$ cat src/rtl/video_frame_stats.sv
// Per-frame video statistics: active pixel/line counts, RGB sums and
// luma extremes, reported through a valid/ready port with drop tracking.
module video_frame_stats #(
    parameter int PIX_W  = 24,
    parameter int LINE_W = 12
) (
    input  logic              iClk,
    input  logic              iRstN,
    input  logic              iPixelSync,
    input  logic              iPixelStrobe,
    input  logic              iPixelActive,
    input  logic [7:0]        iDataRed,
    input  logic [7:0]        iDataGreen,
    input  logic [7:0]        iDataBlue,
    output logic              oStatsValid,
    input  logic              iStatsReady,
    output logic [PIX_W-1:0]  oPixelCount,
    output logic [LINE_W-1:0] oLineCount,
    output logic [31:0]       oSumRed,
    output logic [31:0]       oSumGreen,
    output logic [31:0]       oSumBlue,
    output logic [7:0]        oMinLuma,
    output logic [7:0]        oMaxLuma,
    output logic [15:0]       oFrameCount,
    output logic [7:0]        oDropCount
);

    typedef enum logic {
        WAIT_SYNC,
        ACCUM
    } state_t;

    state_t r_state;
    state_t w_state_nxt;

    logic              w_open;
    logic              w_close;
    logic              w_live;
    logic              w_qual;
    logic              w_take;
    logic              w_prev;
    logic              w_line_inc;
    logic              w_hold;
    logic              w_load;
    logic              w_drop;
    logic [10:0]       w_luma_sum;
    logic [7:0]        w_luma;

    logic [PIX_W-1:0]  r_pix;
    logic [LINE_W-1:0] r_lines;
    logic [31:0]       r_sum_r;
    logic [31:0]       r_sum_g;
    logic [31:0]       r_sum_b;
    logic [7:0]        r_min;
    logic [7:0]        r_max;
    logic              r_prev_act;
    logic [15:0]       r_frame_idx;

    logic [PIX_W-1:0]  w_pix_base;
    logic [LINE_W-1:0] w_line_base;
    logic [31:0]       w_sum_r_base;
    logic [31:0]       w_sum_g_base;
    logic [31:0]       w_sum_b_base;
    logic [7:0]        w_min_base;
    logic [7:0]        w_max_base;

    logic              r_valid;
    logic [PIX_W-1:0]  r_o_pix;
    logic [LINE_W-1:0] r_o_lines;
    logic [31:0]       r_o_sum_r;
    logic [31:0]       r_o_sum_g;
    logic [31:0]       r_o_sum_b;
    logic [7:0]        r_o_min;
    logic [7:0]        r_o_max;
    logic [15:0]       r_o_frame;
    logic [7:0]        r_drop;

    assign w_qual     = iPixelStrobe & iPixelActive;
    assign w_luma_sum = {2'b00, iDataRed, 1'b0}
                      + {1'b0, iDataGreen, 2'b00}
                      + {3'b000, iDataGreen}
                      + {3'b000, iDataBlue};
    assign w_luma     = w_luma_sum[10:3];

    always_ff @(posedge iClk or negedge iRstN) begin
        if (!iRstN) begin
            r_state <= WAIT_SYNC;
        end else begin
            r_state <= w_state_nxt;
        end
    end

    always_comb begin
        w_state_nxt = r_state;
        w_open      = 1'b0;
        w_close     = 1'b0;
        unique case (r_state)
            WAIT_SYNC: begin
                if (iPixelSync) begin
                    w_state_nxt = ACCUM;
                    w_open      = 1'b1;
                end
            end
            ACCUM: begin
                if (iPixelSync) begin
                    w_open  = 1'b1;
                    w_close = 1'b1;
                end
            end
        endcase
    end

    // A sync reloads the accumulators; the same-cycle pixel then lands
    // on the freshly reloaded values, i.e. in the new frame.
    assign w_live       = (r_state == ACCUM) || w_open;
    assign w_pix_base   = w_open ? '0 : r_pix;
    assign w_line_base  = w_open ? '0 : r_lines;
    assign w_sum_r_base = w_open ? 32'd0 : r_sum_r;
    assign w_sum_g_base = w_open ? 32'd0 : r_sum_g;
    assign w_sum_b_base = w_open ? 32'd0 : r_sum_b;
    assign w_min_base   = w_open ? 8'hFF : r_min;
    assign w_max_base   = w_open ? 8'h00 : r_max;
    assign w_prev       = w_open ? 1'b0 : r_prev_act;

    assign w_take     = w_live && w_qual && !(&w_pix_base);
    assign w_line_inc = w_live && w_qual && !w_prev && !(&w_line_base);

    always_ff @(posedge iClk or negedge iRstN) begin
        if (!iRstN) begin
            r_pix      <= '0;
            r_lines    <= '0;
            r_sum_r    <= 32'd0;
            r_sum_g    <= 32'd0;
            r_sum_b    <= 32'd0;
            r_min      <= 8'hFF;
            r_max      <= 8'h00;
            r_prev_act <= 1'b0;
        end else begin
            r_pix   <= w_take ? w_pix_base + 1'b1 : w_pix_base;
            r_lines <= w_line_inc ? w_line_base + 1'b1 : w_line_base;
            r_sum_r <= w_take ? w_sum_r_base + {24'd0, iDataRed}
                              : w_sum_r_base;
            r_sum_g <= w_take ? w_sum_g_base + {24'd0, iDataGreen}
                              : w_sum_g_base;
            r_sum_b <= w_take ? w_sum_b_base + {24'd0, iDataBlue}
                              : w_sum_b_base;
            r_min   <= (w_take && (w_luma < w_min_base)) ? w_luma
                                                         : w_min_base;
            r_max   <= (w_take && (w_luma > w_max_base)) ? w_luma
                                                         : w_max_base;
            if (!w_live) begin
                r_prev_act <= 1'b0;
            end else if (iPixelStrobe) begin
                r_prev_act <= iPixelActive;
            end else begin
                r_prev_act <= w_prev;
            end
        end
    end

    assign w_hold = r_valid && !iStatsReady;
    assign w_load = w_close && !w_hold;
    assign w_drop = w_close && w_hold;

    always_ff @(posedge iClk or negedge iRstN) begin
        if (!iRstN) begin
            r_valid     <= 1'b0;
            r_o_pix     <= '0;
            r_o_lines   <= '0;
            r_o_sum_r   <= 32'd0;
            r_o_sum_g   <= 32'd0;
            r_o_sum_b   <= 32'd0;
            r_o_min     <= 8'hFF;
            r_o_max     <= 8'h00;
            r_o_frame   <= 16'd0;
            r_frame_idx <= 16'd0;
            r_drop      <= 8'd0;
        end else begin
            if (w_close) begin
                r_frame_idx <= r_frame_idx + 16'd1;
            end
            if (w_load) begin
                r_valid   <= 1'b1;
                r_o_pix   <= r_pix;
                r_o_lines <= r_lines;
                r_o_sum_r <= r_sum_r;
                r_o_sum_g <= r_sum_g;
                r_o_sum_b <= r_sum_b;
                r_o_min   <= r_min;
                r_o_max   <= r_max;
                r_o_frame <= r_frame_idx;
            end else if (r_valid && iStatsReady) begin
                r_valid <= 1'b0;
            end
            if (w_drop && (r_drop != 8'hFF)) begin
                r_drop <= r_drop + 8'd1;
            end
        end
    end

    assign oStatsValid = r_valid;
    assign oPixelCount = r_o_pix;
    assign oLineCount  = r_o_lines;
    assign oSumRed     = r_o_sum_r;
    assign oSumGreen   = r_o_sum_g;
    assign oSumBlue    = r_o_sum_b;
    assign oMinLuma    = r_o_min;
    assign oMaxLuma    = r_o_max;
    assign oFrameCount = r_o_frame;
    assign oDropCount  = r_drop;

endmodule

$ cat config.mk
export PLATFORM = asap7
export DESIGN_NAME = video_frame_stats
export DESIGN_NICKNAME = d
export VERILOG_FILES = /design/src/rtl/video_frame_stats.sv
export SDC_FILE = /design/constraint.sdc
export NUM_CORES = 1
export LEC_CHECK = 0
export BUFFER_PORTS_ARGS = -buffer_cell BUFx4_ASAP7_75t_R
export CORE_MARGIN = 3
export CORE_UTILIZATION = 60
export CORNER = BC
export DETAILED_ROUTE_END_ITERATION = 7
export GPL_ROUTABILITY_DRIVEN = 0
export GPL_TIMING_DRIVEN = 0
export MAX_ROUTING_LAYER = M5
export PLACE_DENSITY = 0.94
export RECOVER_POWER = 25
export SLEW_MARGIN = 20
export SYNTH_ARGS = -nofsm -noshare
export SYNTH_HDL_FRONTEND = slang
export SYNTH_SLANG_ARGS = --single-unit
$ cat constraint.sdc
# times in ps, capacitances in fF
create_clock -name iClk -period 850 [get_ports iClk]
set_input_delay 170 -clock iClk [delete_from_list [all_inputs] [get_ports iClk]]
set_output_delay 170 -clock iClk [all_outputs]
set_load 10 [all_outputs]
=== Yosys cells after proc, flatten, opt, wreduce, memory -nomap -nowiden ===
Index checks and enable logic that the tools add are counted.

* Register bits after elaboration: 339
* Latch bits: 0
* Memory bits (writable): 0
* ROM bits: 0
* Bits of input ports: 30
* Output and inout port bits: 173
* Logic and storage cells: 76
* Memories kept: 0

* $add $sub $neg: 10
* Multipliers: 0
* Div/mod/pow operators: 0
* Magnitude comparators: 2
* Equal/unequal tests: 1
* Shift-type cells: 0
* Mux-type cells: 22
* Bitwise logic cells: 1
* Reduce and logical (&&, ||, !) cells: 20

{| class="wikitable"
|+ Operators by type and width
! operator !! number
|-
| two-way mux 32 bit || 6
|-
| adder 32 x 8 -> 32 bit || 3
|-
| two-way mux 24 bit || 2
|-
| two-way mux 8 bit || 4
|-
| adder 24 x 1 -> 24 bit (second input constant) || 1
|-
| two-way mux 12 bit || 2
|-
| AND reduction 24 bit || 1
|-
| adder 11 x 8 -> 11 bit || 2
|-
| adder 16 x 1 -> 16 bit (second input constant) || 1
|-
| adder 12 x 1 -> 12 bit (second input constant) || 1
|-
| AND reduction 12 bit || 1
|-
| adder 9 x 10 -> 11 bit || 1
|-
| logical AND 1 bit || 11
|-
| adder 8 x 1 -> 8 bit (second input constant) || 1
|-
| greater-than comparator 8 bit || 1
|-
| less-than comparator 8 bit || 1
|-
| two-way mux 1 bit || 8
|-
| != test 8 bit (second input constant) || 1
|-
| zero test 1 bit || 5
|-
| nonzero test 2 bit || 1
|-
| AND 1 bit || 1
|-
| logical OR 1 bit || 1
|}

=== Logic depth before layout (Yosys ltp) ===
Gate-level depths: netlist (run 1).

* Depth in word-level cells: 7
* Depth in mapped cells: 25
* Gate-level depth less buffers: 20

=== Worst setup path before layout (run 1) ===
No wires, ideal clock.

* Path kind: input to register
* Start: input iPixelSync
* End: register r_sum_b[28]
* Library setup time: 14.6 ps
* Arrival time: 782.7 ps
* Data required time: 835.4 ps
* Slack: 52.7 ps
* Stages on the path: 25
* Path buffers: 6
* Cells stage by stage: BUFx2 BUFx2 BUFx2 BUFx2 BUFx2 BUFx2 OR2x2 FAx1 FAx1 AO21x1 OA21x2 OA22x2 AO21x1 NAND2x1 AO22x1 FAx1 OR4x1 OR3x1 OR4x1 OR4x1 OR2x2 OR4x1 OR3x1 XOR2x2 AND2x2

* Word-level cells in the longest chain between the ends: 6
* Elaborated cells on any way between the ends: 10
* Classes of those cells: add/sub: 1; mux: 4; reduce/logical: 5

{| class="wikitable"
|+ RTL lines
! item !! line !! text
|-
| start: declaration || 9 || <nowiki>input logic iPixelSync,</nowiki>
|-
| two-way mux 1 bit * || 99, 105 ||
|-
| branches (longest 4 deep; another with adder 32 x 8 -> 32 bit) || n/a ||
|-
| two-way mux 32 bit * || 145 || <nowiki>r_sum_b <= w_take ? w_sum_b_base + {24'd0, iDataBlue}</nowiki>
|-
| end signal: assignment || 145 ||
|-
| end: declaration || 53 || <nowiki>logic [31:0] r_sum_b;</nowiki>
|}

Mark *: on every way between the ends.
A chain may end at the register's enable or synchronous reset.

=== Final worst setup path (run 1) ===
Same ends and word-level chain as after synthesis.

==> metrics.csv, run 1 <==
metric,value,unit
CTS tree,built,
global-route wire length before repair,9200,um
Buffers on Ports,202,
largest net degree at the start of global routing,120,
post-route ant nets,0,
final setup vio count,0,
Worst Setup EP,r_sum_b[28]$_DFF_PN0_,
routed length on M4,909,um
total vias in the final route,17900,
compound-cell area share of the yosys netlist,13.6,%
FF-to-FF End,r_sum_b[28]$_DFF_PN0_,
Pre-antenna DRT Iters,4,
Clock transition at path regs,11,ps
# hold bufs at CTS,0,
die height,26.7,um
Post-Syn Area per Cell,0.151,um^2
Worst R2R Setup Slack,279,ps
Starting Density,61.6,%
Final Power,1.86,mW
Max-slew headroom,-51.3,%
Top Ports,203,
Hold Startpoint,oDropCount[0]$_DFFE_PN0P_,
Final Cycle Share,97.9,%
nets,2335,
PD cells,6050,mW/mm^2
combinational family with the most area after synthesis,simple AND/OR/NAND/NOR gates,
Die X-Extent,26.7,um
"FF+latch count, synth",339,
simple-gate share of the synthesized area,19.3,%
root buffer cell,BUFx4,
Worst setup SP type,input pin,
layout cell share with drive strength beyond 1,35.6,%
Hold Fails Final Rpt,0,
R2R cell count,20,
"Slew Viols, Final",344,
crit path launch,iPixelSync,
CTS buffer count,39,
"Clk Latency, worst-skew pair",75,ps
Main synth FF type,DFFASRHQNx1,
initial detailed-routing violation count,515,
min cycle time layout,832,ps
Final HPWL DP,4630,um
Synth top cells by count,"339 x DFFASRHQNx1, 232 x INVx1, 202 x NAND2x1",
VDD IR max,2790,uV
Register Area,129,um^2
CORE AREA,418,um^2
fmax,1200,MHz
CTS max path bufs,3,
Routed WL,6110,um
maxcap violations,3,
largest cells by area after synthesis,"DFFASRHQNx1 50%, OA21x2 7.5%, NAND2x1 6.9%",
Hold Slack,41.6,ps
Fill cells,1895,
# diodes,0,
CP required,909,ps
top-area cell type share of the netlist area,50.0,%
RSZ-0062 raised after global routing,false,
Leak,155,nW
status,"finished, violations left",
vias in the first global route,16300,
worst-path fanout max,19,
WL M2,1850,um
"Seq/Total Area, Yosys",50.0,%
"count leader, synth",DFFASRHQNx1,
worst endpoint data arrival time,891,ps
gr usage total,13.2,%
area taken by multi-input logic gates,113,um^2
kind of critical path,input pin to flip-flop,
M3 wire length,3090,um
worst hold path class,flip-flop to flip-flop,
Post-Syn Area,257,um^2
Slew @ Worst Pin,484,ps
DR WL/cell,2.48,um
"area leader, netlist",DFFASRHQNx1,
Vias/cell,7.30,
DRC,0,
Critical R2R Launch,r_sum_b[0]$_DFF_PN0_,
Layout area overhead,19.5,%
library cells used by synthesis,36,
total gr overflow,0,
Ys Warns,1,
synthesized instance count,1699,
DIE AREA,713,um^2
XOR/XNOR Fraction of Synth Area,8.11,%
Max Clock Skew,4.76,ps
critical path capture point type,flip-flop,
post-synthesis adder-cell area fraction,2.80,%
row count,75,
clk sinks,339,
PostCTS Resize Cnt,0,
asr flop ratio synth,100,%
H-tree levels,2,
failing checks,"max-capacitance violations, max-slew violations",
==> cell usage in the layout, fill, tap and decap left out, types with 3 or more instances in the layout <==
| cell | instances |
|---|---|
| FAx1 | 23 |
| DFFASRHQNx1 | 339 |
| NOR3x1 | 3 |
| AO32x1 | 4 |
| BUFx2 | 90 |
| AOI21x1 | 7 |
| NOR2x1 | 83 |
| OA21x2 | 190 |
| NAND2x1 | 202 |
| OR5x1 | 15 |
| BUFx8 | 45 |
| OR2x2 | 57 |
| AND2x2 | 53 |
| OR3x1 | 72 |
| MAJx2 | 19 |
| AND3x1 | 29 |
| INVx1 | 232 |
| OR4x1 | 35 |
| BUFx12 | 3 |
| XNOR2x2 | 91 |
| OAI21x1 | 46 |
| OA211x2 | 15 |
| AOI22x1 | 10 |
| AO21x1 | 37 |
| BUFx4 | 206 |
| XOR2x2 | 39 |
| TIEHIx1 | 339 |
| OA22x2 | 7 |
==> critical path, cell delays in order <==
cell     delay (ps)
BUFx4            20
BUFx2            38
BUFx2            43
BUFx2            34
BUFx2            34
BUFx2            34
OR2x2            27
FAx1             30
FAx1             34
AO21x1           22
OA21x2           13
OA22x2           22
AO21x1           18
NAND2x1           9
AO22x1           21
FAx1             23
OR4x1            42
OR3x1            27
OR4x1            32
OR4x1            44
OR2x2            29
OR4x1            34
OR3x1            24
XOR2x2           25
AND2x2           14
==> area by class of cell <==
type | count | area share, %
multi-input combinational | 1051 | 36.7
buffer | 75 | 1.79
sequential | 339 | 41.8
tie | 339 | 4.83
inverter | 232 | 3.30
tap | 150 | 1.42
clock buffer | 66 | 3.27
clock inverter | 1 | 0.0237
timing repair buffer | 205 | 6.78
==> what timing repair did <==
| item | 4_1_cts | 5_1_grt |
|---|---|---|
| cloned | 0 | 0 |
| setup endpoints to repair | 1 | 4 |
| pin swaps | 1 | 1 |
| setup buffers | 0 | 1 |
==> flip-flops by register name, summed over array words and instances, names as in the netlist, 12 cells and up <==
register and count:
r_pix 24, r_sum_r 32, oSumBlue 32, oLineCount 12, r_sum_b 32, r_sum_g 32, r_lines 12, oSumRed 32
oFrameCount 16, r_frame_idx 16, oSumGreen 32, oPixelCount 24
==> worst min-delay path by stage <==
stage / cells past startpoint / slack (ps) / endpoint
6_report: 1 / 42 / oDropCount[0]$_DFFE_PN0P_
5_1_grt: 1 / 43 / oDropCount[7]$_DFFE_PN0P_
4_1_cts: 1 / 42 / r_state$_DFF_PN0_
2_1_floorplan: 1 / 38 / oDropCount[7]$_DFFE_PN0P_
3_3_place_gp: 1 / 40 / oDropCount[7]$_DFFE_PN0P_
3_5_place_dp: 1 / 41 / oDropCount[7]$_DFFE_PN0P_
==> cells by family after synthesis <==
kind of cell	count (synthesis)
simple gates	553
flops	339
compound gates	326
buf+inv	308
xor+xnor	130
fa+ha+maj	42
other cells	1
==> through the flow <==
step / instance area, um^2 / setup slack [ps] / instances / util (%) / TNS, ps
6_report: 307 / 17.9 / 2458 / 73.5 / 0
5_1_grt: 307 / 8.09 / 2458 / 73.5 / 0
4_1_cts: 308 / 2.46 / 2458 / 73.7 / 0
3_5_place_dp: 298 / -75.4 / 2391 / 71.3 / -562
3_3_place_gp: 297 / -65.0 / 2389 / 71.1 / -404
2_1_floorplan: 272 / 52.7 / 2037 / - / 0
==> metal layers <==
metal  vias to the layer above  part of all wire (%)  GRT usage (%)
M5                           0                   4.2           2.86
M3                        1520                    51           21.4
M7                           -                     0              -
M1                        6219                     -              -
M6                           0                     0              -
M4                         231                    15           3.76
M2                        9977                    30           21.5
==> power by group <==
group          total, mW  internal (mW)  switching (mW)
combinational      0.734          0.287           0.447
clock              0.506          0.295           0.211
sequential         0.618          0.562          0.0556
No activity file was read; power rests on OpenSTA's default activity.
==> run 2, diff against run 1 <==
Settings changed: CELL_PAD_IN_SITES_DETAIL_PLACEMENT set to 2, CELL_PAD_IN_SITES_GLOBAL_PLACEMENT set to 2, CORE_UTILIZATION 60 to 41, PLACE_DENSITY 0.94 to 0.93.
==> metrics.csv, run 2 (synthesis gave the netlist of run 1 again) <==
metric,value,unit,change
status,"finished, violations left",,
failing checks,"max-capacitance violations, max-slew violations",,
min cycle time layout,800,ps,-31.8 ps
Slew @ Worst Pin,396,ps,-88.0 ps
Pre-antenna DRT Iters,4,,unchanged
Crit path buffers/inverters,5,,-1
maxcap violations,1,,-2
Buffers on Ports,202,,unchanged
sequential power share,34.0,%,+0.7 points
Routed WL,7010,um,+15%
PostCTS Resize Cnt,0,,unchanged
vias in the first global route,17000,,+4.3%
global-route wire length before repair,10400,um,+13%
Starting Density,41.9,%,-20 points
internal power,1.08,mW,-5.2%
# hold bufs at CTS,0,,unchanged
largest net degree at the start of global routing,95,,-21%
Hold Fails Final Rpt,0,,unchanged
M3 wire length,3660,um,+18%
Crit-path slowest cell,OR4x1,,
routed length on M4,594,um,-35%
DR WL/cell,2.85,um,+15%
clk sinks,339,,unchanged
"Clk Latency, worst-skew pair",70,ps,-4 ps
row count,91,,+21%
Hold EP,oDropCount[7]$_DFFE_PN0P_,,
final setup vio count,0,,unchanged
FF-to-FF End,r_sum_b[28]$_DFF_PN0_,,
kind of critical path,input pin to flip-flop,,
CP required,903,ps,-6 ps
clock group share of total power,25.2,%,-2.0 points
initial detailed-routing violation count,387,,-25%
Layout area overhead,18.9,%,
Final HPWL DP,5430,um,+17%
CTS max path bufs,3,,unchanged
PD cells,5930,mW/mm^2,-1.9%
R2R cell count,20,,unchanged
die height,31.0,um,+16%
gr usage total,11.1,%,-2.2 points
"Slew Viols, Final",233,,-32%
Vias/cell,7.10,,-2.7%
worst path cell trace,BUFx4 > BUFx2 > BUFx2 > BUFx2 > BUFx2 > OR2x2 > FAx1 > FAx1 > AO21x1 > OA21x2 > OA22x2 > AO21x1 > NAND2x1 > AO22x1 > FAx1 > OR4x1 > OR3x1 > OR4x1 > OR4x1 > OR2x2 > OR4x1 > OR3x1 > XOR2x2 > AND2x2,,
Leak,154,nW,-0.72%
Die X-Extent,31.0,um,+16%
Final Cycle Share,94.2,%,-3.7 points
Max-slew headroom,-23.8,%,+28 points
Fill cells,3874,,+100%
kind of cell adding the most delay to the critical path,simple AND/OR/NAND/NOR gates,,
nets,2316,,-0.81%
total vias in the final route,17500,,-2.7%
worst endpoint data arrival time,853,ps,-38 ps
Critical R2R Launch,r_sum_b[0]$_DFF_PN0_,,
# diodes,0,,unchanged
final worst setup slack,49.6,ps,+31.8 ps
fmax,1250,MHz,+4.0%
switching share of power,40.2,%,+1.8 points
RSZ-0062 raised after global routing,false,,
Hold Startpoint,oDropCount[7]$_DFFE_PN0P_,,
WHS Path Cells,1,,unchanged
CTS buffer count,20,,-49%
total gr overflow,0,,unchanged
Max Clock Skew,7.42,ps,+2.66 ps
area taken by multi-input logic gates,113,um^2,unchanged
worst hold path class,flip-flop to flip-flop,,
P_sw,0.728,mW,+2.1%
CORE AREA,614,um^2,+47%
Worst R2R Setup Slack,279,ps,about the same
combinational group share of total power,40.8,%,+1.3 points
DRC,0,,unchanged
critical path capture point type,flip-flop,,
CTS tree,built,,
worst-path fanout max,25,,+6
DIE AREA,964,um^2,+35%
Register Area,129,um^2,unchanged
WL M2,2540,um,+38%
layout cell share with drive strength beyond 1,34.7,%,-0.93 points
Post-Route Utilization,49.8,%,-24 points
H-tree levels,1,,-1
Top Ports,203,,unchanged
VDD IR max,2110,uV,-24%
"slowest stage delay, CP",44,ps,about the same
"commonest non-fill, non-tap cells in the layout","339 x DFFASRHQNx1, 339 x TIEHIx1, 232 x INVx1",,
Clock transition at path regs,15,ps,+3 ps
Worst setup SP type,input pin,,
root buffer cell,BUFx8,,
dpl ws,-88.6,ps,-13.2 ps
post-route ant nets,0,,unchanged
[run 2: cell count changes in the layout (fill, tap and decap cells not counted), sizes merged]
cell | previous run | this run
INV | 233 | 239
BUF | 346 | 307
[run 2: worst max-delay path by stage]
stage               startpoint               endpoint  cells after the start
floorplan           iPixelSync  r_sum_b[28]$_DFF_PN0_                     25
global placement    iPixelSync  r_sum_b[28]$_DFF_PN0_                     26
detailed placement  iPixelSync  r_sum_b[28]$_DFF_PN0_                     26
CTS                 iPixelSync  r_sum_b[28]$_DFF_PN0_                     25
global route        iPixelSync  r_sum_b[28]$_DFF_PN0_                     24
finish              iPixelSync  r_sum_b[28]$_DFF_PN0_                     24
[run 2: worst reg2reg max path: stages, from the launching register on]
cell and delay [ps]:
DFFASRHQNx1 45, OR2x2 23, OR2x2 19, FAx1 30, FAx1 34, AO21x1 23, OA21x2 13, OA22x2 22
AO21x1 18, NAND2x1 9, AO22x1 22, FAx1 24, OR4x1 42, OR3x1 27, OR4x1 33, OR4x1 44
OR2x2 31, OR4x1 35, OR3x1 24, XOR2x2 25, AND2x2 14
[run 2: per-layer routing]
metal  part of all wire [%]  track usage, %
M4                      8.5            2.12
M3                       52            18.9
M5                      3.0            1.60
M6                        0               -
M2                       36            18.4
M7                        0               -
[run 2: layout make-up]
| class | count | share of cell area (%) |
|---|---|---|
| flip-flops and latches | 339 | 42.0 |
| multi-input cells | 1051 | 36.9 |
| repair buffers | 206 | 6.84 |
| tie cells | 339 | 4.85 |
| inverters | 232 | 3.32 |
| clock buffers | 27 | 2.32 |
| plain buffers | 74 | 1.78 |
| well taps | 182 | 1.74 |
| clock inverters | 7 | 0.191 |
[run 2: timing repair]
action                     4_1_cts  5_1_grt
pin swaps                        1        0
setup endpoints to repair        4        1
setup buffers                    1        0
[run 2: power groups by stage]
stage | combinational (mW) | sequential, mW | clock [mW]
after floorplan | 0.565 | 0.617 | 0
after global placement | 0.733 | 0.627 | 0
after detailed placement | 0.745 | 0.626 | 0
after CTS | 0.748 | 0.617 | 0.461
after global routing | 0.769 | 0.621 | 0.478
final | 0.739 | 0.617 | 0.457
[run 2: stage by stage]
stage	cells	hold slack, ps	area (um^2)	total power, mW	setup TNS [ps]
floorplan	2037	37.9	272	1.18	0
global placement	2421	39.6	298	1.36	-641
detailed placement	2424	41.3	299	1.37	-781
CTS	2458	41.5	307	1.83	0
global route	2457	42.5	306	1.87	0
finish	2457	41.3	306	1.81	0
